[config.mk]
export PLATFORM = asap7
export DESIGN_NAME = data_mem_ctrl
export DESIGN_NICKNAME = d
export VERILOG_FILES = /design/src/rtl/data_mem_pkg.sv /design/src/rtl/data_mem_wbuf.sv /design/src/rtl/data_mem_ctrl.sv
export SDC_FILE = /design/constraint.sdc
export NUM_CORES = 1
export LEC_CHECK = 0
export BUFFER_PORTS_ARGS = -buffer_cell BUFx2_ASAP7_75t_R
export CORE_UTILIZATION = 53
export CORNER = WC
export DETAILED_ROUTE_END_ITERATION = 7
export GPL_TIMING_DRIVEN = 1
export PLACE_DENSITY = 0.87
export REMOVE_ABC_BUFFERS = 1
export SLEW_MARGIN = 20
export SYNTH_ARGS = -nofsm -noshare
export SYNTH_HDL_FRONTEND = slang
export SYNTH_SLANG_ARGS = --single-unit
[constraint.sdc]
# times in ps, capacitances in fF
create_clock -name CLOCK -period 1072 [get_ports CLOCK]
set_clock_uncertainty 20 [all_clocks]
set_input_delay 107.2 -clock CLOCK [delete_from_list [all_inputs] [get_ports CLOCK]]
set_output_delay 107.2 -clock CLOCK [all_outputs]
set_load 1 [all_outputs]
[src/rtl/data_mem_pkg.sv]
// Shared types and helpers for the data memory load/store unit.
// Holds the access FSM state encoding and the address fault check.
package data_mem_pkg;

   localparam int DWORD_W    = 64;
   localparam int BYTE_OFF_W = 3;

   typedef enum logic [1:0] {
      ST_IDLE  = 2'd0,
      ST_REQ   = 2'd1,
      ST_DONE  = 2'd2,
      ST_FAULT = 2'd3
   } state_t;

   // Misaligned or beyond the 2^aw doubleword window.
   function automatic logic addr_fault(
      input logic [DWORD_W-1:0] addr,
      input int                 aw
   );
      logic [DWORD_W-1:0] hi;
      hi = addr >> (aw + BYTE_OFF_W);
      return (|addr[BYTE_OFF_W-1:0]) || (|hi);
   endfunction

endpackage

[src/rtl/data_mem_wbuf.sv]
// One-entry posted-write buffer for the data memory load/store unit.
// Only instantiated when DATA_MEM_CTRL_POSTED_WRITE_EN is defined.
module data_mem_wbuf
   import data_mem_pkg::*;
#(
   parameter int ADDR_W = 5
) (
   input  logic               i_clk,
   input  logic               i_rst_n,
   input  logic               i_push,
   input  logic [ADDR_W-1:0]  i_addr,
   input  logic [DWORD_W-1:0] i_data,
   input  logic               i_pop,
   output logic               o_busy,
   output logic [ADDR_W-1:0]  o_addr,
   output logic [DWORD_W-1:0] o_data
);

   logic               r_valid;
   logic [ADDR_W-1:0]  r_addr;
   logic [DWORD_W-1:0] r_data;

   always_ff @(posedge i_clk) begin
      if (!i_rst_n) begin
         r_valid <= 1'b0;
         r_addr  <= '0;
         r_data  <= '0;
      end else if (i_push) begin
         r_valid <= 1'b1;
         r_addr  <= i_addr;
         r_data  <= i_data;
      end else if (i_pop) begin
         r_valid <= 1'b0;
      end
   end

   assign o_busy = r_valid;
   assign o_addr = r_addr;
   assign o_data = r_data;

endmodule

[src/rtl/data_mem_ctrl.sv]
// Load/store unit: CPU level controls -> req/ack doubleword RAM, with stall and fault.
// Optional zero-stall stores via DATA_MEM_CTRL_POSTED_WRITE_EN.
module data_mem_ctrl
   import data_mem_pkg::*;
#(
   parameter int ADDR_W  = 5,
   parameter int TIMEOUT = 15
) (
   input  logic               CLOCK,
   input  logic               RESET_N,
   input  logic               CPU_MEMREAD,
   input  logic               CPU_MEMWRITE,
   input  logic [DWORD_W-1:0] CPU_ADDRESS,
   input  logic [DWORD_W-1:0] CPU_WDATA,
   output logic [DWORD_W-1:0] CPU_RDATA,
   output logic               STALL,
   output logic               FAULT,
   output logic               MEM_REQ,
   output logic               MEM_WE,
   output logic [ADDR_W-1:0]  MEM_ADDR,
   output logic [DWORD_W-1:0] MEM_WDATA,
   input  logic               MEM_ACK,
   input  logic [DWORD_W-1:0] MEM_RDATA
);

   localparam int CNT_W = $clog2(TIMEOUT + 1);

   state_t             r_state;
   logic               r_mem_req;
   logic               r_mem_we;
   logic [ADDR_W-1:0]  r_mem_addr;
   logic [DWORD_W-1:0] r_mem_wdata;
   logic [DWORD_W-1:0] r_rdata;
   logic               r_fault;
   logic [CNT_W-1:0]   r_cnt;

   logic               w_req;
   logic               w_flt;
   logic               w_idle;
   logic               w_in_req;
   logic               w_tmo;
   logic [ADDR_W-1:0]  w_idx;

   assign w_req    = CPU_MEMREAD | CPU_MEMWRITE;
   assign w_flt    = addr_fault(CPU_ADDRESS, ADDR_W);
   assign w_idle   = (r_state == ST_IDLE);
   assign w_in_req = (r_state == ST_REQ);
   assign w_tmo    = (r_cnt == CNT_W'(TIMEOUT - 1));
   assign w_idx    = CPU_ADDRESS[ADDR_W+BYTE_OFF_W-1:BYTE_OFF_W];

`ifdef DATA_MEM_CTRL_POSTED_WRITE_EN
   logic               r_posted;
   logic               w_post;
   logic               w_pop;
   logic               w_wb_busy;
   logic [ADDR_W-1:0]  w_wb_addr;
   logic [DWORD_W-1:0] w_wb_data;

   assign w_post = w_idle & CPU_MEMWRITE & ~w_flt & ~w_wb_busy;
   assign w_pop  = w_in_req & r_posted & (MEM_ACK | w_tmo);

   data_mem_wbuf #(
      .ADDR_W (ADDR_W)
   ) u_wbuf (
      .i_clk   (CLOCK),
      .i_rst_n (RESET_N),
      .i_push  (w_post),
      .i_addr  (w_idx),
      .i_data  (CPU_WDATA),
      .i_pop   (w_pop),
      .o_busy  (w_wb_busy),
      .o_addr  (w_wb_addr),
      .o_data  (w_wb_data)
   );

   // A drain runs behind the CPU; only a new request has to wait for it.
   assign STALL = (w_idle & w_req & ~w_flt & ~w_post)
                | (w_in_req & (~r_posted | w_req))
                | ((r_state == ST_FAULT) & r_posted & w_req);
   assign MEM_ADDR  = r_posted ? w_wb_addr : r_mem_addr;
   assign MEM_WDATA = r_posted ? w_wb_data : r_mem_wdata;
`else
   assign STALL     = (w_idle & w_req & ~w_flt) | w_in_req;
   assign MEM_ADDR  = r_mem_addr;
   assign MEM_WDATA = r_mem_wdata;
`endif

   assign MEM_REQ   = r_mem_req;
   assign MEM_WE    = r_mem_we;
   assign CPU_RDATA = r_rdata;
   assign FAULT     = r_fault;

   always_ff @(posedge CLOCK) begin
      if (!RESET_N) begin
         r_state     <= ST_IDLE;
         r_mem_req   <= 1'b0;
         r_mem_we    <= 1'b0;
         r_mem_addr  <= '0;
         r_mem_wdata <= '0;
         r_rdata     <= '0;
         r_fault     <= 1'b0;
         r_cnt       <= '0;
`ifdef DATA_MEM_CTRL_POSTED_WRITE_EN
         r_posted    <= 1'b0;
`endif
      end else begin
         r_fault <= 1'b0;
         unique case (r_state)
            ST_IDLE: begin
               r_cnt <= '0;
               if (w_req && w_flt) begin
                  r_state <= ST_FAULT;
                  r_fault <= 1'b1;
                  if (!CPU_MEMWRITE) r_rdata <= '0;
               end else if (w_req) begin
                  r_state     <= ST_REQ;
                  r_mem_req   <= 1'b1;
                  r_mem_we    <= CPU_MEMWRITE;
                  r_mem_addr  <= w_idx;
                  r_mem_wdata <= CPU_WDATA;
`ifdef DATA_MEM_CTRL_POSTED_WRITE_EN
                  r_posted    <= w_post;
`endif
               end
            end
            ST_REQ: begin
               if (MEM_ACK) begin
                  r_mem_req <= 1'b0;
                  if (!r_mem_we) r_rdata <= MEM_RDATA;
`ifdef DATA_MEM_CTRL_POSTED_WRITE_EN
                  r_state   <= r_posted ? ST_IDLE : ST_DONE;
                  r_posted  <= 1'b0;
`else
                  r_state   <= ST_DONE;
`endif
               end else if (w_tmo) begin
                  r_mem_req <= 1'b0;
                  r_rdata   <= '0;
                  r_state   <= ST_FAULT;
                  r_fault   <= 1'b1;
               end else begin
                  r_cnt <= r_cnt + 1'b1;
               end
            end
            ST_DONE: begin
               r_state <= ST_IDLE;
            end
            ST_FAULT: begin
               r_state  <= ST_IDLE;
`ifdef DATA_MEM_CTRL_POSTED_WRITE_EN
               r_posted <= 1'b0;
`endif
            end
            default: begin
               r_state <= ST_IDLE;
            end
         endcase
      end
   end

endmodule

[asap7_excerpts/config.mk]
# From asap7/config.mk (excerpt)
# A value set with ?= is a default, which the design's own settings replace.
export DONT_USE_CELLS          = *x1p*_ASAP7* *xp*_ASAP7*
export DONT_USE_CELLS          += SDF* ICG*
export MIN_ROUTING_LAYER       ?= M2
export MIN_CLK_ROUTING_LAYER   ?= M4
export MAX_ROUTING_LAYER       ?= M7
[asap7_excerpts/tech.lef]
# From asap7/lef/asap7_tech_1x_201209.lef (excerpt)
LAYER M2
  TYPE ROUTING ;
  DIRECTION HORIZONTAL ;
  WIDTH 0.018 ;
  PITCH 0.045 0.036 ;
END M2
LAYER M3
  TYPE ROUTING ;
  DIRECTION VERTICAL ;
  PITCH 0.036 ;
  WIDTH 0.018 ;
END M3
LAYER M4
  TYPE ROUTING ;
  DIRECTION HORIZONTAL ;
  PITCH 0.048 ;
  WIDTH 0.024 ;
END M4
LAYER M5
  TYPE ROUTING ;
  DIRECTION VERTICAL ;
  PITCH 0.048 ;
  WIDTH 0.024 ;
END M5
LAYER M6
  TYPE ROUTING ;
  DIRECTION HORIZONTAL ;
  PITCH 0.064 ;
  WIDTH 0.032 ;
END M6
LAYER M7
  TYPE ROUTING ;
  DIRECTION VERTICAL ;
  PITCH 0.064 ;
  WIDTH 0.032 ;
  TYPE ROUTING ;
  DIRECTION VERTICAL ;
END M7
# From asap7/lef/asap7sc7p5t_28_R_1x_220121a.lef (excerpt)
SITE asap7sc7p5t
  CLASS CORE ;
  SIZE 0.054 BY 0.270 ;
END asap7sc7p5t
[asap7_excerpts/setRC.tcl]
# From asap7/setRC.tcl (excerpt)
# Resistance in kohm and capacitance in fF, per um of wire. Final timing uses extracted values instead.
set_layer_rc -layer M2 -resistance 4.62311E-02 -capacitance 1.84542E-01
set_layer_rc -layer M3 -resistance 3.63251E-02 -capacitance 1.53955E-01
set_layer_rc -layer M4 -resistance 2.03083E-02 -capacitance 1.89434E-01
set_layer_rc -layer M5 -resistance 1.93005E-02 -capacitance 1.71593E-01
set_layer_rc -layer M6 -resistance 1.18619E-02 -capacitance 1.76146E-01
set_layer_rc -layer M7 -resistance 1.25311E-02 -capacitance 1.47030E-01
set_wire_rc -signal -resistance 3.23151E-02 -capacitance 1.73323E-01
set_wire_rc -clock -resistance 5.13971E-02 -capacitance 1.44549E-01
[asap7_excerpts/cells.lib]
/* Parts of the Liberty data used for synthesis and timing (excerpt, values as in the source).
   Cells: for some kinds of gate, the type with the most total area after synthesis of the first
   run. Some cells of the worst setup path after synthesis of the first run are included. Some of
   that path's arcs have their delay table, with only the index points near the path's slews and
   loads. Units and nominal conditions, the same in each file, are given once. Other cells,
   attributes and tables are omitted. */
/* asap7/lib/NLDM/asap7sc7p5t_INVBUF_RVT_SS_nldm_220122.lib.gz */
library (asap7sc7p5t_INVBUF_RVT_SS_nldm_211120) {
  delay_model : table_lookup;
  capacitive_load_unit (1,ff);
  leakage_power_unit : "1pW";
  time_unit : "1ps";
  voltage_unit : "1V";
  nom_temperature : 100;
  nom_voltage : 0.63;
  operating_conditions (PVT_0P63V_100C) {
    process : 1;
    temperature : 100;
    voltage : 0.63;
  }
  lu_table_template (delay_template_7x7_x1) {
    variable_1 : input_net_transition;
    variable_2 : total_output_net_capacitance;
  }
  cell (BUFx12f_ASAP7_75t_R) {
    area : 0.26244;
    pin (Y) {
      direction : output;
      function : "A";
      timing () {
        related_pin : "A";
        timing_sense : positive_unate;
        timing_type : combinational;
        cell_fall (delay_template_7x7_x1) {
          index_1 ("20, 40");
          index_2 ("11.52, 23.04");
          values ( \
            "32.5401, 38.3437", \
            "39.4659, 45.3064" \
          );
        }
      }
    }
    pin (A) {
      direction : input;
      capacitance : 2.17579;
    }
  }
  cell (BUFx3_ASAP7_75t_R) {
    area : 0.08748;
    pin (Y) {
      direction : output;
      function : "A";
      timing () {
        related_pin : "A";
        timing_sense : positive_unate;
        timing_type : combinational;
        cell_fall (delay_template_7x7_x1) {
          index_1 ("10, 20");
          index_2 ("1.44, 2.88, 5.76, 11.52");
          values ( \
            "26.432, 29.8185, 35.4588, 45.4512", \
            "30.0864, 33.4763, 39.1304, 49.1311" \
          );
        }
      }
    }
    pin (A) {
      direction : input;
      capacitance : 0.587707;
    }
  }
  cell (BUFx4f_ASAP7_75t_R) {
    area : 0.11664;
    pin (Y) {
      direction : output;
      function : "A";
      timing () {
        related_pin : "A";
        timing_sense : positive_unate;
        timing_type : combinational;
        cell_fall (delay_template_7x7_x1) {
          index_1 ("10, 20");
          index_2 ("2.88, 5.76, 11.52");
          values ( \
            "27.8293, 32.3854, 40.1994", \
            "31.4615, 36.0107, 43.8242" \
          );
        }
      }
    }
    pin (A) {
      direction : input;
      capacitance : 0.948612;
    }
  }
  cell (INVx1_ASAP7_75t_R) {
    area : 0.04374;
    leakage_power () {
      value : 707.158;
    }
    pin (Y) {
      direction : output;
      function : "!A";
    }
    pin (A) {
      direction : input;
      capacitance : 0.578766;
    }
  }
}
/* asap7/lib/NLDM/asap7sc7p5t_OA_RVT_SS_nldm_211120.lib.gz */
library (asap7sc7p5t_OA_RVT_SS_nldm_211120) {
  cell (OA211x2_ASAP7_75t_R) {
    area : 0.11664;
    leakage_power () {
      value : 2244.72;
    }
    pin (Y) {
      direction : output;
      function : "(A1 * B * C) + (A2 * B * C)";
    }
    pin (A1) {
      direction : input;
      capacitance : 0.452518;
    }
    pin (A2) {
      direction : input;
      capacitance : 0.481403;
    }
    pin (B) {
      direction : input;
      capacitance : 0.364942;
    }
    pin (C) {
      direction : input;
      capacitance : 0.375156;
    }
  }
}
/* asap7/lib/NLDM/asap7sc7p5t_SEQ_RVT_SS_nldm_220123.lib */
library (asap7sc7p5t_SEQ_RVT_SS_nldm_220123) {
  cell (DFFHQNx1_ASAP7_75t_R) {
    area : 0.2916;
    leakage_power () {
      value : 3148.24;
    }
    pin (QN) {
      direction : output;
      function : "IQN";
    }
    pin (CLK) {
      direction : input;
      capacitance : 0.446638;
    }
    pin (D) {
      direction : input;
      capacitance : 0.524726;
    }
    ff (IQN,IQNN) {
      clocked_on : "CLK";
      next_state : "!D";
    }
  }
}
/* asap7/lib/NLDM/asap7sc7p5t_SIMPLE_RVT_SS_nldm_211120.lib.gz */
library (asap7sc7p5t_SIMPLE_RVT_SS_nldm_211120) {
  lu_table_template (delay_template_7x7_x1) {
    variable_1 : input_net_transition;
    variable_2 : total_output_net_capacitance;
  }
  cell (NAND2x1_ASAP7_75t_R) {
    area : 0.08748;
    leakage_power () {
      value : 1019.9;
    }
    pin (Y) {
      direction : output;
      function : "(!A) + (!B)";
      timing () {
        related_pin : "A";
        timing_sense : negative_unate;
        timing_type : combinational;
        cell_rise (delay_template_7x7_x1) {
          index_1 ("20, 40");
          index_2 ("0.72, 1.44");
          values ( \
            "20.3222, 25.1208", \
            "27.0473, 32.5429" \
          );
        }
      }
    }
    pin (A) {
      direction : input;
      capacitance : 0.924899;
    }
    pin (B) {
      direction : input;
      capacitance : 0.924444;
    }
  }
  cell (OR3x1_ASAP7_75t_R) {
    area : 0.08748;
    pin (Y) {
      direction : output;
      function : "(A) + (B) + (C)";
      timing () {
        related_pin : "B";
        timing_sense : positive_unate;
        timing_type : combinational;
        cell_fall (delay_template_7x7_x1) {
          index_1 ("20, 40");
          index_2 ("0.72, 1.44, 2.88");
          values ( \
            "45.6194, 51.1394, 60.1678", \
            "49.9718, 55.5064, 64.4964" \
          );
        }
      }
    }
    pin (A) {
      direction : input;
      capacitance : 0.549179;
    }
    pin (B) {
      direction : input;
      capacitance : 0.510903;
    }
    pin (C) {
      direction : input;
      capacitance : 0.511424;
    }
  }
  cell (OR4x1_ASAP7_75t_R) {
    area : 0.10206;
    pin (Y) {
      direction : output;
      function : "(A) + (B) + (C) + (D)";
      timing () {
        related_pin : "D";
        timing_sense : positive_unate;
        timing_type : combinational;
        cell_fall (delay_template_7x7_x1) {
          index_1 ("5, 10, 20, 40");
          index_2 ("0.72, 1.44, 2.88");
          values ( \
            "56.8821, 63.1783, 73.3117", \
            "57.9101, 64.2198, 74.318", \
            "59.705, 66.0229, 76.118", \
            "62.8918, 69.2171, 79.3043" \
          );
        }
      }
    }
    pin (A) {
      direction : input;
      capacitance : 0.553988;
    }
    pin (B) {
      direction : input;
      capacitance : 0.50988;
    }
    pin (C) {
      direction : input;
      capacitance : 0.505853;
    }
    pin (D) {
      direction : input;
      capacitance : 0.524946;
    }
  }
  cell (OR5x1_ASAP7_75t_R) {
    area : 0.11664;
    pin (Y) {
      direction : output;
      function : "(A) + (B) + (C) + (D) + (E)";
      timing () {
        related_pin : "E";
        timing_sense : positive_unate;
        timing_type : combinational;
        cell_fall (delay_template_7x7_x1) {
          index_1 ("10, 20, 40");
          index_2 ("0.72, 1.44");
          values ( \
            "71.802, 78.8959", \
            "73.7134, 80.7947", \
            "76.7967, 83.8743" \
          );
        }
      }
    }
    pin (A) {
      direction : input;
      capacitance : 0.483058;
    }
    pin (B) {
      direction : input;
      capacitance : 0.434739;
    }
    pin (C) {
      direction : input;
      capacitance : 0.433194;
    }
    pin (D) {
      direction : input;
      capacitance : 0.434474;
    }
    pin (E) {
      direction : input;
      capacitance : 0.47167;
    }
  }
}
Word-level counts from Yosys, hierarchy flattened
Cells that the tools add are included.

Flip-flop bits (word level): 142. Input port bits: 197. Output and inout port bits: 137.

$add $sub $neg: 1. Eq/ne operators: 13. Multiplexer cells: 23. Bitwise logic cells: 6. Reduce and logical (&&, ||, !) cells: 12.

Operators by type and width (count): 64-bit 2-to-1 mux (5); 64-bit case mux with 2 select lines (1); 56-bit OR reduction (1); 2-bit inequality test, second input constant (5); 2-bit 2-to-1 mux (4); 4-bit 2-to-1 mux (2); 4-bit case mux with 2 select lines (1); 1-bit 2-to-1 mux (7); 3-bit by 2-bit inequality test with 1-bit output, second input constant (2); 2-bit case mux with 3 select lines (1); 3-bit AND reduction (2); 5-bit AND reduction (1); 4-bit by 1-bit adder with 4-bit output, second input constant (1); 2-bit equality test, second input constant (2); 4-bit equality test, second input constant (1); 1-bit case mux with 2 select lines (2); 4-bit AND reduction (1); 3-bit inequality test, second input constant (1); 3-bit OR reduction (1); 1-bit AND (2); 2-bit by 1-bit equality test with 1-bit output, second input constant (1); 2-bit zero test (1); 2-bit by 1-bit inequality test with 1-bit output, second input constant (1); 1-bit inverter (2); other kinds (6) (7).

Logic depth before layout (Yosys ltp)
Gate-level depths: netlist of the first run.

Depth after elaboration: 5. Depth in mapped cells: 10. Depth with buffers taken out: 6.

Least setup slack after synthesis of the first run
OpenSTA, ideal clock, no wires.

Path type: input to output. From: input port CPU_ADDRESS[9]. To: output port STALL. Arrival: 483.2 ps. Data required time: 944.8 ps. Setup slack: 461.6 ps. Stages: 8. Cells stage by stage: OR4x1 -> OR5x1 -> OR4x1 -> OR3x1 -> BUFx3 -> BUFx12f -> BUFx4f -> NAND2x1.

Cells in the longest elaborated chain, start to end: 5.

Ends and longest elaborated chain: start: declaration (RTL line data_mem_ctrl.sv:13) `input logic [DWORD_W-1:0] CPU_ADDRESS,`; 56-bit OR reduction (RTL line data_mem_pkg.sv:22) `return (|addr[BYTE_OFF_W-1:0]) || (|hi);`; 1-bit logical OR (RTL line data_mem_pkg.sv:22); 1-bit inverter (RTL line data_mem_ctrl.sv:83) `assign STALL = (w_idle & w_req & ~w_flt) | w_in_req;`; 1-bit AND (RTL line data_mem_ctrl.sv:83); 1-bit bitwise OR (RTL line data_mem_ctrl.sv:83); end: declaration (RTL line data_mem_ctrl.sv:16) `output logic STALL,`.

No other way between the ends.

Worst setup path in the final report of the first run
From: register r_state[1]. To: register r_rdata[39] (netlist: CPU_RDATA[39]).

Cells in the longest elaborated chain, start to end: 3.

Ends and longest elaborated chain: start: declaration (RTL line data_mem_ctrl.sv:28) `state_t r_state;`; start signal: assignment (RTL line data_mem_ctrl.sv:95) `r_state <= ST_IDLE;`; start signal: assignment (RTL line data_mem_ctrl.sv:112) `r_state <= ST_FAULT;`; start signal: assignment (RTL line data_mem_ctrl.sv:116) `r_state <= ST_REQ;`; 2-bit by 1-bit equality test with 1-bit output or 2-bit zero test (tied branches) (RTL line data_mem_ctrl.sv:108) `unique case (r_state)`; 3-bit inequality test (no line) (tied with other cells); 5-bit AND reduction (no line); end signal: assignment (RTL line data_mem_ctrl.sv:100) `r_rdata <= '0;`; end signal: assignment (RTL line data_mem_ctrl.sv:114) `if (!CPU_MEMWRITE) r_rdata <= '0;`; end signal: assignment (RTL line data_mem_ctrl.sv:129) `if (!r_mem_we) r_rdata <= MEM_RDATA;`; end: declaration (RTL line data_mem_ctrl.sv:33) `logic [DWORD_W-1:0] r_rdata;`.

Several ways; a longest one is shown, not always the timed one. A chain may end at the register's enable or synchronous reset.

The excerpt's cells in the synthesized netlist of the first run
Cells by type: DFFHQNx1 (count 142, total area 41.407 um2); OA211x2 (count 138, total area 16.096 um2); NAND2x1 (count 75, total area 6.561 um2); INVx1 (count 146, total area 6.386 um2); BUFx3 (count 42, total area 3.674 um2); OR4x1 (count 13, total area 1.327 um2); OR5x1 (count 6, total area 0.700 um2); OR3x1 (count 7, total area 0.612 um2); BUFx12f (count 2, total area 0.525 um2); BUFx4f (count 3, total area 0.350 um2); other types (17) (count 236, total area 20.499 um2); total (count 810, total area 98.138 um2).

Cell delays on the worst setup path before layout of the first run
OpenSTA, ideal clock, no wires.

Path type: input to output. Input arrival: 107.2 ps.

Arcs: OR4x1 (pins D->Y, edge in and out fall->fall, input slew 0.0 ps, fanout 1, output load 0.47 fF, arc delay 53.7 ps); OR5x1 (pins E->Y, edge in and out fall->fall, input slew 19.7 ps, fanout 1, output load 0.52 fF, arc delay 71.7 ps); OR4x1 (pins D->Y, edge in and out fall->fall, input slew 24.0 ps, fanout 4, output load 2.45 fF, arc delay 73.8 ps); OR3x1 (pins B->Y, edge in and out fall->fall, input slew 40.0 ps, fanout 1, output load 0.59 fF, arc delay 49.0 ps); BUFx3 (pins A->Y, edge in and out fall->fall, input slew 17.7 ps, fanout 6, output load 5.11 fF, arc delay 37.0 ps); BUFx12f (pins A->Y, edge in and out fall->fall, input slew 24.4 ps, fanout 10, output load 11.53 fF, arc delay 34.1 ps); BUFx4f (pins A->Y, edge in and out fall->fall, input slew 18.1 ps, fanout 10, output load 5.22 fF, arc delay 34.5 ps); NAND2x1 (pins A->Y, edge in and out fall->rise, input slew 20.3 ps, fanout 1, output load 1.00 fF, arc delay 22.3 ps).

Arrival: 483.2 ps. Data required time: 944.8 ps. Setup slack: 461.6 ps.

==> flow_summary.yaml, run 1 <==
critical_path:
  worstSetupPathType: "reg2reg"
  crit_slowest_cell: "DFFHQNx1"
  worstPathArrival_ps: 850
  path_cells: "INVx1 -> OR4x1 -> OA211x2 -> OA211x2 -> NOR2x1 -> BUFx3 -> AO21x1"
  rr_endpoint: "CPU_RDATA[39]$_SDFFE_PN0P_"
  cpMostUsedCell: "OA211x2"
  start_kind: "flip-flop"
  reg2reg_from: "r_state[1]$_SDFFE_PN0P_"
  reg2reg_depth: 7
  cp-end-kind: "flip-flop"
  cp.required_ps: 1150
  cp_max_fo: 44
  slowest_delay_ps: 125
  r2r_slack_ps: 301
timing:
  max_freq_mhz: 1296
  setup_tns_ps: 0
  fin_crit_sh_pct: 71.96
  period_minus_slack_ps: 771.4
  slew_violations: 0
  tightest_slew_ps: 230.4
  relSlewSlack_pct: 28.01
  rsz0062_at_grt: "false"
  worst_slack_ps: 300.6
  finalSetupViolCount: 0
  hold_viol_final: 0
place:
  port_buffers: 333
  placedCellCount: 1124
  placed_area_sq_um: 115.5
  dp_hpwl_um: 1700
  pre_cts_slack_ps: 271.9
  gp_congestion: 0.5728
run:
  maxCapViolations: 0
synth:
  synth_area_sq_um: 98.14
  ys_seq_area_share_pct: 42.19
  syn_inst: 810
  async_flop_share_pct: 0
  ys_ff_latch: 142
  yosysTopAreaCell: "DFFHQNx1"
  synth_area_per_cell_sq_um: 0.1212
  synth_top_cell_area_share_pct: 42.19
  synth_cell_types: 27
  synth.area.top_cells: "DFFHQNx1, OA211x2, NAND2x1"
  synth_most_common_cell: "INVx1"
  synthFlopType: "DFFHQNx1"
  synthTopCellsByCount: "INVx1, DFFHQNx1, OA211x2"
  yosysWarnings: 1
cts:
  cts_root_buffer: "BUFx4"
  cts_inserted_buffers: 17
  clock-sinks: 142
  path_clk_slew_ps: 24
  cts_tree: "built"
  cts_resized: 0
  postCtsHoldBufs: 0
  clock_latency_ps: 121
  cts-htree-levels: 4
  cts.path.max_buffers: 2
  postCtsSetupBuffers: 0
die:
  core-area_sq_um: 183.0
  dieHeight_um: 15.61
  initial_core_util_pct: 53.63
  die_width_um: 15.61
  top_level_ports: 334
  rows: 50
  dieArea_sq_um: 243.6
grt:
  gr-total-overflow: 0
  track_usage_pct: 11.07
  grt_pass1_vias: 7277
  grt_max_degree: 82
  grt_pass1_wl_um: 3536
pwr:
  power.internal_uw: 208.8
  peakVddDrop_uv: 995.6
  power_switching_uw: 65.74
  leakage_nw: 1862
  switching_share_pct: 23.78
  power_per_cell_area_nw_per_um2: 2275
  seqPwrFrac_pct: 46.0
  combPwrFrac_pct: 9.2
  clkPwrFrac_pct: 44.8
detailed_routing:
  via_per_inst: 6.641
  wl_um: 2272
  drt_first_iter_violations: 276
  route.vias.total: 7677
  drc_errors: 0
  ant_nets: 0
  firstDrtPassIters: 4
  wl_per_cell_um: 1.965
hold_path:
  holdPathEnd: "MEM_WDATA[40]$_SDFFE_PN0P_"
  hold_path.class: "in2reg"
  worstHoldStart: "CPU_WDATA[40]"
  min_delay_path_depth: 2
layout:
  nets: 1240
  diodes: 0
  fin_area_sq_um: 121.5
  drive_above_1_share_pct: 55.49
  area_growth_pct: 23.82
  fin_cells: 1156
outcome:
  status: "completed"
## per-stage QoR
step	hold slack (ps)	total power, mW	utilization [%]
6_report	14.32	0.2764	66.41
5_1_grt	5.588	0.2825	66.41
4_1_cts	9.356	0.2773	66.41
3_5_place_dp	82.23	0.1566	63.10
3_3_place_gp	81.01	0.1563	62.94
2_1_floorplan	76.74	0.1415	-
## critical path, delay by kind of cell (launching register included)
kind | cells | cell delay [ps]
DFF | 1 | 125
buffers and inverters | 2 | 184
and+or+nand+nor | 2 | 194
AOI/OAI and AO/OA | 3 | 204
## metal layers
layer | vias to the layer above | routed length [um] | global-route usage, %
M1 | 3049 | - | -
M2 | 3817 | 826 | 24.64
M3 | 632 | 914 | 18.46
M4 | 177 | 374 | 7.471
M5 | 2 | 157 | 4.587
M6 | 0 | 0 | 0
M7 | - | 0 | 0
## cells in the final DEF, fill, tap and decap left out, drive strengths merged
| cell | synthesis | routed |
|---|---|---|
| AND2 | 67 | 67 |
| AND3 | 2 | 2 |
| AND4 | 2 | 2 |
| AND5 | 1 | 1 |
| AO21 | 67 | 67 |
| AO22 | 1 | 1 |
| AO31 | 1 | 1 |
| AOI21 | 2 | 2 |
| AOI211 | 2 | 2 |
| BUF | 129 | 364 |
| CKINVDC | 0 | 3 |
| DFFHQN | 142 | 142 |
| INV | 146 | 154 |
| NAND2 | 75 | 75 |
| NAND3 | 1 | 1 |
| NOR2 | 2 | 2 |
| OA21 | 2 | 2 |
| OA211 | 138 | 138 |
| OAI21 | 1 | 1 |
| OR2 | 2 | 2 |
| OR3 | 7 | 7 |
| OR4 | 13 | 13 |
| OR5 | 6 | 6 |
| XNOR2 | 1 | 1 |
## power by group through the flow
stage	registers [mW]	logic [mW]	clock network [mW]
floorplan	0.131	0.0102	0
global placement	0.131	0.0249	0
detailed placement	0.131	0.0252	0
CTS	0.127	0.0253	0.125
global route	0.127	0.0266	0.129
finish	0.127	0.0253	0.124
## cells by family (layout without fill, tap and decap cells)
family	Yosys count	in the layout	synth area share (%)
XOR/XNOR	1	1	0.1634
buffers and inverters	275	521	17.61
AND/OR/NAND/NOR	178	178	16.37
flip-flops	142	142	42.19
AO/OA/AOI/OAI	214	214	23.67
## worst max path at each step
stage,startpoint,endpoint,cells past startpoint
4_1_cts,r_state[1]$_SDFFE_PN0P_,CPU_RDATA[16]$_SDFFE_PN0P_,7
3_5_place_dp,CPU_ADDRESS[62],CPU_RDATA[16]$_SDFFE_PN0P_,8
2_1_floorplan,CPU_ADDRESS[9],STALL,5
6_report,r_state[1]$_SDFFE_PN0P_,CPU_RDATA[39]$_SDFFE_PN0P_,7
3_3_place_gp,CPU_ADDRESS[9],CPU_RDATA[38]$_SDFFE_PN0P_,8
5_1_grt,r_state[1]$_SDFFE_PN0P_,CPU_RDATA[48]$_SDFFE_PN0P_,7
## state kept, by name, indices dropped and copies added, names as in the netlist
name and flops:
CPU_RDATA 64, r_state 2, FAULT 1, MEM_WDATA 64, MEM_REQ 1, MEM_ADDR 5, MEM_WE 1, r_cnt 4
## area by class of cell
cell class | count | area [sq um]
clock buffers | 21 | 4.287
clock inverters | 11 | 1.764
fillers | 894 | 61.47
inverters | 146 | 6.386
multi-input cells | 393 | 39.45
flip-flops and latches | 142 | 41.41
well taps | 100 | 2.916
repair buffers | 343 | 25.30
Note: power is estimated with default switching activity, not from simulation.
==> run 2, diff against run 1 <==
--- a/config.mk
+++ b/config.mk
@@ -6,11 +6,11 @@
 export NUM_CORES = 1
 export LEC_CHECK = 0
 export BUFFER_PORTS_ARGS = -buffer_cell BUFx2_ASAP7_75t_R
-export CORE_UTILIZATION = 53
+export CORE_UTILIZATION = 45
 export CORNER = WC
 export DETAILED_ROUTE_END_ITERATION = 7
 export GPL_TIMING_DRIVEN = 1
-export PLACE_DENSITY = 0.87
+export PLACE_DENSITY = 0.79
 export REMOVE_ABC_BUFFERS = 1
 export SLEW_MARGIN = 20
 export SYNTH_ARGS = -nofsm -noshare
==> constraint.sdc (replaced) <==
# times in ps, capacitances in fF
create_clock -name CLOCK -period 660 [get_ports CLOCK]
set_clock_uncertainty 20 [all_clocks]
set_input_delay 66 -clock CLOCK [delete_from_list [all_inputs] [get_ports CLOCK]]
set_output_delay 66 -clock CLOCK [all_outputs]
set_load 1 [all_outputs]
==> run 2 against run 1 <==
Non-clock buffer count is 215 higher; sequential power is 62% higher; count of clock-buffer cells in the layout stayed put; total power is 76% higher.
==> flow_summary.yaml, run 2 (synthesized netlist as in run 1, its figures left out) <==
layout:
  nFillCells: 937
  area_growth_pct: 41.06
  fin_area_sq_um: 138.4
  multi_input_area_sq_um: 39.45
  ff_latch_area_sq_um: 41.41
  fin_cells: 1379
  final_cell_mix: "BUFx2, INVx1, DFFHQNx1"
  drive_above_1_share_pct: 63.02
  final_common_cell: "BUFx2"
  nets: 1455
  diodes: 0
die:
  die_width_um: 16.77
  rows: 54
  initial_core_util_pct: 45.83
  core-area_sq_um: 214.2
  dieArea_sq_um: 281.1
  dieHeight_um: 16.77
  top_level_ports: 334
cts:
  cts-htree-levels: 4
  cts.path.max_buffers: 2
  cts_tree: "built"
  clock_latency_ps: 122
  cts_root_buffer: "BUFx4"
  path_clk_slew_ps: 25
  clock-sinks: 142
  cts_inserted_buffers: 17
  postCtsSetupBuffers: 0
place:
  placed_area_sq_um: 116.6
  dp_hpwl_um: 1760
  pre_cts_slack_ps: 74.19
  port_buffers: 333
  gp_congestion: 0.5624
  placedCellCount: 1140
critical_path:
  slowest_delay_ps: 77
  cp_max_fo: 20
  crit_cells: 8
  critPathBufInv: 3
  path_cells: "BUFx2 -> OR4x1 -> OR5x1 -> OR4x1 -> OR3x1 -> BUFx6f -> NAND2x1 -> BUFx2"
  rr_endpoint: "CPU_RDATA[38]$_SDFFE_PN0P_"
  crit_path_end: "STALL"
  reg2reg_from: "r_state[0]$_SDFFE_PN0P_"
  start_kind: "input pin"
  r2r_slack_ps: 125
  worstPathArrival_ps: 453
  critical_path.top_delay_family: "simple AND/OR/NAND/NOR gates"
  crit_slowest_cell: "OR4x1"
  startpoint: "CPU_ADDRESS[23]"
  cp.required_ps: 574
  reg2reg_depth: 5
  cp-end-kind: "output pin"
  worstSetupPathType: "in2out"
timing:
  hold_viol_final: 0
  slew_violations: 0
  fin_crit_sh_pct: 81.63
  max_freq_mhz: 1856
  worst_slack_ps: 121.2
  tightest_slew_ps: 230.3
  period_minus_slack_ps: 538.8
  finalSetupViolCount: 0
  setup_tns_ps: 0
  rsz0062_at_grt: "false"
  relSlewSlack_pct: 28.03
detailed_routing:
  drt_first_iter_violations: 186
  wl_per_cell_um: 1.962
  firstDrtPassIters: 4
  drc_errors: 0
  wl_um: 2705
  route.vias.total: 8881
  ant_nets: 0
  via_per_inst: 6.440
grt:
  grt_pass1_vias: 8576
  grt_max_degree: 65
  track_usage_pct: 11.32
  grt_pass1_wl_um: 4183
  gr-total-overflow: 0
pwr:
  peakVddDrop_uv: 2652
  power_per_cell_area_nw_per_um2: 3514
  leakage_nw: 2093
hold_path:
  hold_path.class: "in2reg"
outcome:
  status: "completed"
run:
  maxCapViolations: 0
run 2: power breakdown:
group	internal [mW]	switching [mW]	total [mW]
clock network	0.127	0.0943	0.222
logic	0.0329	0.0245	0.0589
registers	0.204	0.00106	0.206
total	0.365	0.120	0.486
run 2: layout make-up:
class	instances	share of cell area (%)
Sequential cell	142	29.91
Tap cell	108	2.275
Timing Repair Buffer	558	29.82
Clock buffer	21	3.360
Multi-Input combinational cell	393	28.50
Inverter	146	4.613
Clock inverter	11	1.527
run 2: how the worst min path moves through the flow:
stage                     startpoint                    endpoint  cells after the start
2_1_floorplan                RESET_N     r_state[1]$_SDFFE_PN0P_                      1
3_3_place_gp   r_cnt[0]$_SDFFE_PN0P_       r_cnt[0]$_SDFFE_PN0P_                      1
3_5_place_dp   r_cnt[0]$_SDFFE_PN0P_       r_cnt[0]$_SDFFE_PN0P_                      1
4_1_cts                CPU_WDATA[51]  MEM_WDATA[51]$_SDFFE_PN0P_                      3
5_1_grt                      MEM_ACK            FAULT$_SDFF_PN0_                      4
6_report                     MEM_ACK            FAULT$_SDFF_PN0_                      4
run 2: per-layer routing:
layer	global-route usage [%]	wire (um)	up-vias	share of wire [%]
M5	3.515	141	0	5.2
M7	0	0	-	0
M1	-	-	3479	-
M2	24.70	950	4431	35
M6	0	0	0	0
M3	21.54	1204	803	45
M4	5.924	408	168	15
run 2: per-stage QoR:
stage                     util [%]  total power, mW  hold slack [ps]
after global placement       54.44           0.2545            83.29
final                        64.64           0.4865            13.87
after floorplan                  -           0.2290            49.91
after detailed placement     54.44           0.2546            82.48
after global routing         64.64           0.4973            6.189
after CTS                    64.58           0.4870           0.7537
run 2: repair_timing:
item | CTS | global route
hold buffers | 205 | 2
hold endpoints to repair | 136 | 2
gates resized for setup | 0 | 0
run 2: worst min-delay path, delay by kind of cell:
kind                   cells  cell delay (ps)
buffers and inverters      2               53
AND/OR/NAND/NOR            1               28
AO/OA/AOI/OAI              1               27
==> run 3, diff against run 2 <==
--- a/config.mk
+++ b/config.mk
@@ -5,12 +5,13 @@
 export SDC_FILE = /design/constraint.sdc
 export NUM_CORES = 1
 export LEC_CHECK = 0
+export ABC_AREA = 1
 export BUFFER_PORTS_ARGS = -buffer_cell BUFx2_ASAP7_75t_R
 export CORE_UTILIZATION = 45
 export CORNER = WC
 export DETAILED_ROUTE_END_ITERATION = 7
 export GPL_TIMING_DRIVEN = 1
-export PLACE_DENSITY = 0.79
+export PLACE_DENSITY = 0.78
 export REMOVE_ABC_BUFFERS = 1
 export SLEW_MARGIN = 20
 export SYNTH_ARGS = -nofsm -noshare
==> constraint.sdc (replaced) <==
# times in ps, capacitances in fF
create_clock -name CLOCK -period 482 [get_ports CLOCK]
set_clock_uncertainty 20 [all_clocks]
set_input_delay 48.2 -clock CLOCK [delete_from_list [all_inputs] [get_ports CLOCK]]
set_output_delay 48.2 -clock CLOCK [all_outputs]
set_load 1 [all_outputs]
==> run 3 against run 2 <==
Sequential share of layout area fell by 4.3 points; first-iteration DRC count decreased by 46%; critical endpoint is now CPU_RDATA[27]$_SDFFE_PN0P_; core utilization rose by 5.6 points.
==> flow_summary.yaml, run 3 <==
critical_path:
  cp-end-kind: "flip-flop"
  cp.required_ps: 559
  start_kind: "flip-flop"
  worstPathArrival_ps: 549
  worstSetupPathType: "reg2reg"
  cp_max_fo: 27
grt:
  grt_pass1_vias: 9488
  grt_pass1_wl_um: 4570
  grt_max_degree: 66
  gr-total-overflow: 0
  track_usage_pct: 11.64
layout:
  nFillCells: 956
  diodes: 0
  final_cell_mix: "BUFx2, INVx1, DFFHQNx1"
  nets: 1721
  fin_util_pct: 70.20
  drive_above_1_share_pct: 54.52
  final_common_cell: "BUFx2"
  area_growth_pct: 54.29
run:
  maxCapViolations: 0
cts:
  cts-htree-levels: 4
  path_clk_slew_ps: 23
  cts_tree: "built"
  clock-sinks: 142
  clock_latency_ps: 122
  cts.path.max_buffers: 2
  cts_root_buffer: "BUFx4"
  cts_inserted_buffers: 17
timing:
  whs_ps: 6.606
  relSlewSlack_pct: 24.35
  rsz0062_at_grt: "true"
  max_freq_mhz: 2118
  slew_violations: 0
  tightest_slew_ps: 242.1
  fin_crit_sh_pct: 97.95
  finalSetupViolCount: 0
  period_minus_slack_ps: 472.1
  hold_viol_final: 0
die:
  dieHeight_um: 17.26
  core-area_sq_um: 230.2
  rows: 56
  dieArea_sq_um: 297.8
  die_width_um: 17.26
  initial_core_util_pct: 45.50
  top_level_ports: 334
synth:
  synthAdderAreaFrac_pct: 0
  yosys.area_share.simple_pct: 24.41
  yosysWarnings: 1
  synth_xor_area_share_pct: 0
  synth_comb_area_leader: "simple AND/OR/NAND/NOR gates"
  synth_compound_area_share_pct: 23.58
  synth_area_per_cell_sq_um: 0.1218
  synth.area.top_cells: "DFFHQNx1, NOR2x1, AOI21x1"
  async_flop_share_pct: 0
  synth_top_cell_area_share_pct: 39.53
  ys_seq_area_share_pct: 39.53
  yosysTopAreaCell: "DFFHQNx1"
  syn_inst: 860
  synthTopCellsByCount: "INVx1, DFFHQNx1, NOR2x1"
  ys_ff_latch: 142
  synthFlopType: "DFFHQNx1"
  synth_most_common_cell: "INVx1"
  synth_area_sq_um: 104.8
  synth_cell_types: 24
pwr:
  leakage_nw: 2250
  peakVddDrop_uv: 3037
  power_per_cell_area_nw_per_um2: 5516
detailed_routing:
  via_per_inst: 6.178
  ant_nets: 0
  firstDrtPassIters: 4
  route.vias.total: 10187
  wl_per_cell_um: 1.930
  drc_errors: 0
  drt_first_iter_violations: 101
  wl_um: 3182
place:
  port_buffers: 333
  dp_hpwl_um: 1887
  gp_congestion: 0.5780
outcome:
  status: "completed"
hold_path:
  hold_path.class: "in2reg"
run 3: what timing repair did:
action                                  4_1_cts  5_1_grt
endpoints found under the hold margin       134       52
endpoints found under the setup margin        1      100
hold buffers                                262       76
gates resized for setup                       3       17
pin swaps                                     1        2
setup buffers                                 2        1
run 3: kinds of logic (layout without fill, tap and decap cells):
logic type | count (synthesis) | after routing
AO/OA/AOI/OAI | 222 | 222
flip-flops | 142 | 142
buffers and inverters | 218 | 895
AND/OR/NAND/NOR | 278 | 278
run 3: path summary, 6_finish.rpt:
kind                                end                     from  slack (ps)  depth (start not counted)
min          CPU_RDATA[37]$_SDFFE_PN0P_                  RESET_N           7                          3
max          CPU_RDATA[27]$_SDFFE_PN0P_  r_state[1]$_SDFFE_PN0P_          10                         11
max reg2reg  CPU_RDATA[27]$_SDFFE_PN0P_  r_state[1]$_SDFFE_PN0P_          10                         11
min reg2reg        MEM_REQ$_SDFFE_PN0P_     MEM_REQ$_SDFFE_PN0P_          74                          3
run 3: worst max-delay path, stage by stage (launching register included):
cell and delay, ps:
DFFHQNx1 81, BUFx2 35, INVx2 15, NOR2x2 23, INVx2 22, OR3x1 47, NAND3x1 34, INVx1 23
OAI21x1 23, BUFx10 59, OAI21x1 33, NOR2x2 22
run 3: cell type report:
cell class	instances	area, sq um	share of cell area [%]
Inverter	157	6.984	4.321
Multi-Input combinational cell	500	50.33	31.14
Timing Repair Buffer	706	53.32	32.99
Clock buffer	26	5.701	3.527
Sequential cell	142	41.41	25.62
Tap cell	112	3.266	2.021
Clock inverter	6	0.6269	0.3879
run 3: through the flow:
stage / setup WS, ps / cell area, sq um / power (mW) / instances / setup TNS [ps]
final: 9.898 / 161.6 / 0.8916 / 1649 / 0
after global routing: -8.244 / 161.6 / 0.9128 / 1649 / -70.91
after CTS: 3.611 / 155.0 / 0.8724 / 1570 / 0
after detailed placement: 24.21 / 129.3 / 0.5353 / 1274 / 0
after global placement: 29.36 / 129.3 / 0.5344 / 1274 / 0
after floorplan: -520.5 / 98.59 / 0.4814 / 799 / -56449
run 3: metal layers:
| metal | wire length [um] | track usage, % | vias up | part of all wire [%] |
|---|---|---|---|---|
| M1 | - | - | 3999 | - |
| M2 | 1059 | 24.98 | 5214 | 33 |
| M3 | 1535 | 22.03 | 825 | 48 |
| M4 | 461 | 6.746 | 149 | 14 |
| M5 | 126 | 3.598 | 0 | 4.0 |
| M6 | 0 | 0 | 0 | 0 |
| M7 | 0 | 0 | - | 0 |
run 3: where the power goes:
part | switching (mW) | internal (mW)
clock | 0.119 | 0.201
combinational | 0.135 | 0.116
sequential | 0.00619 | 0.311
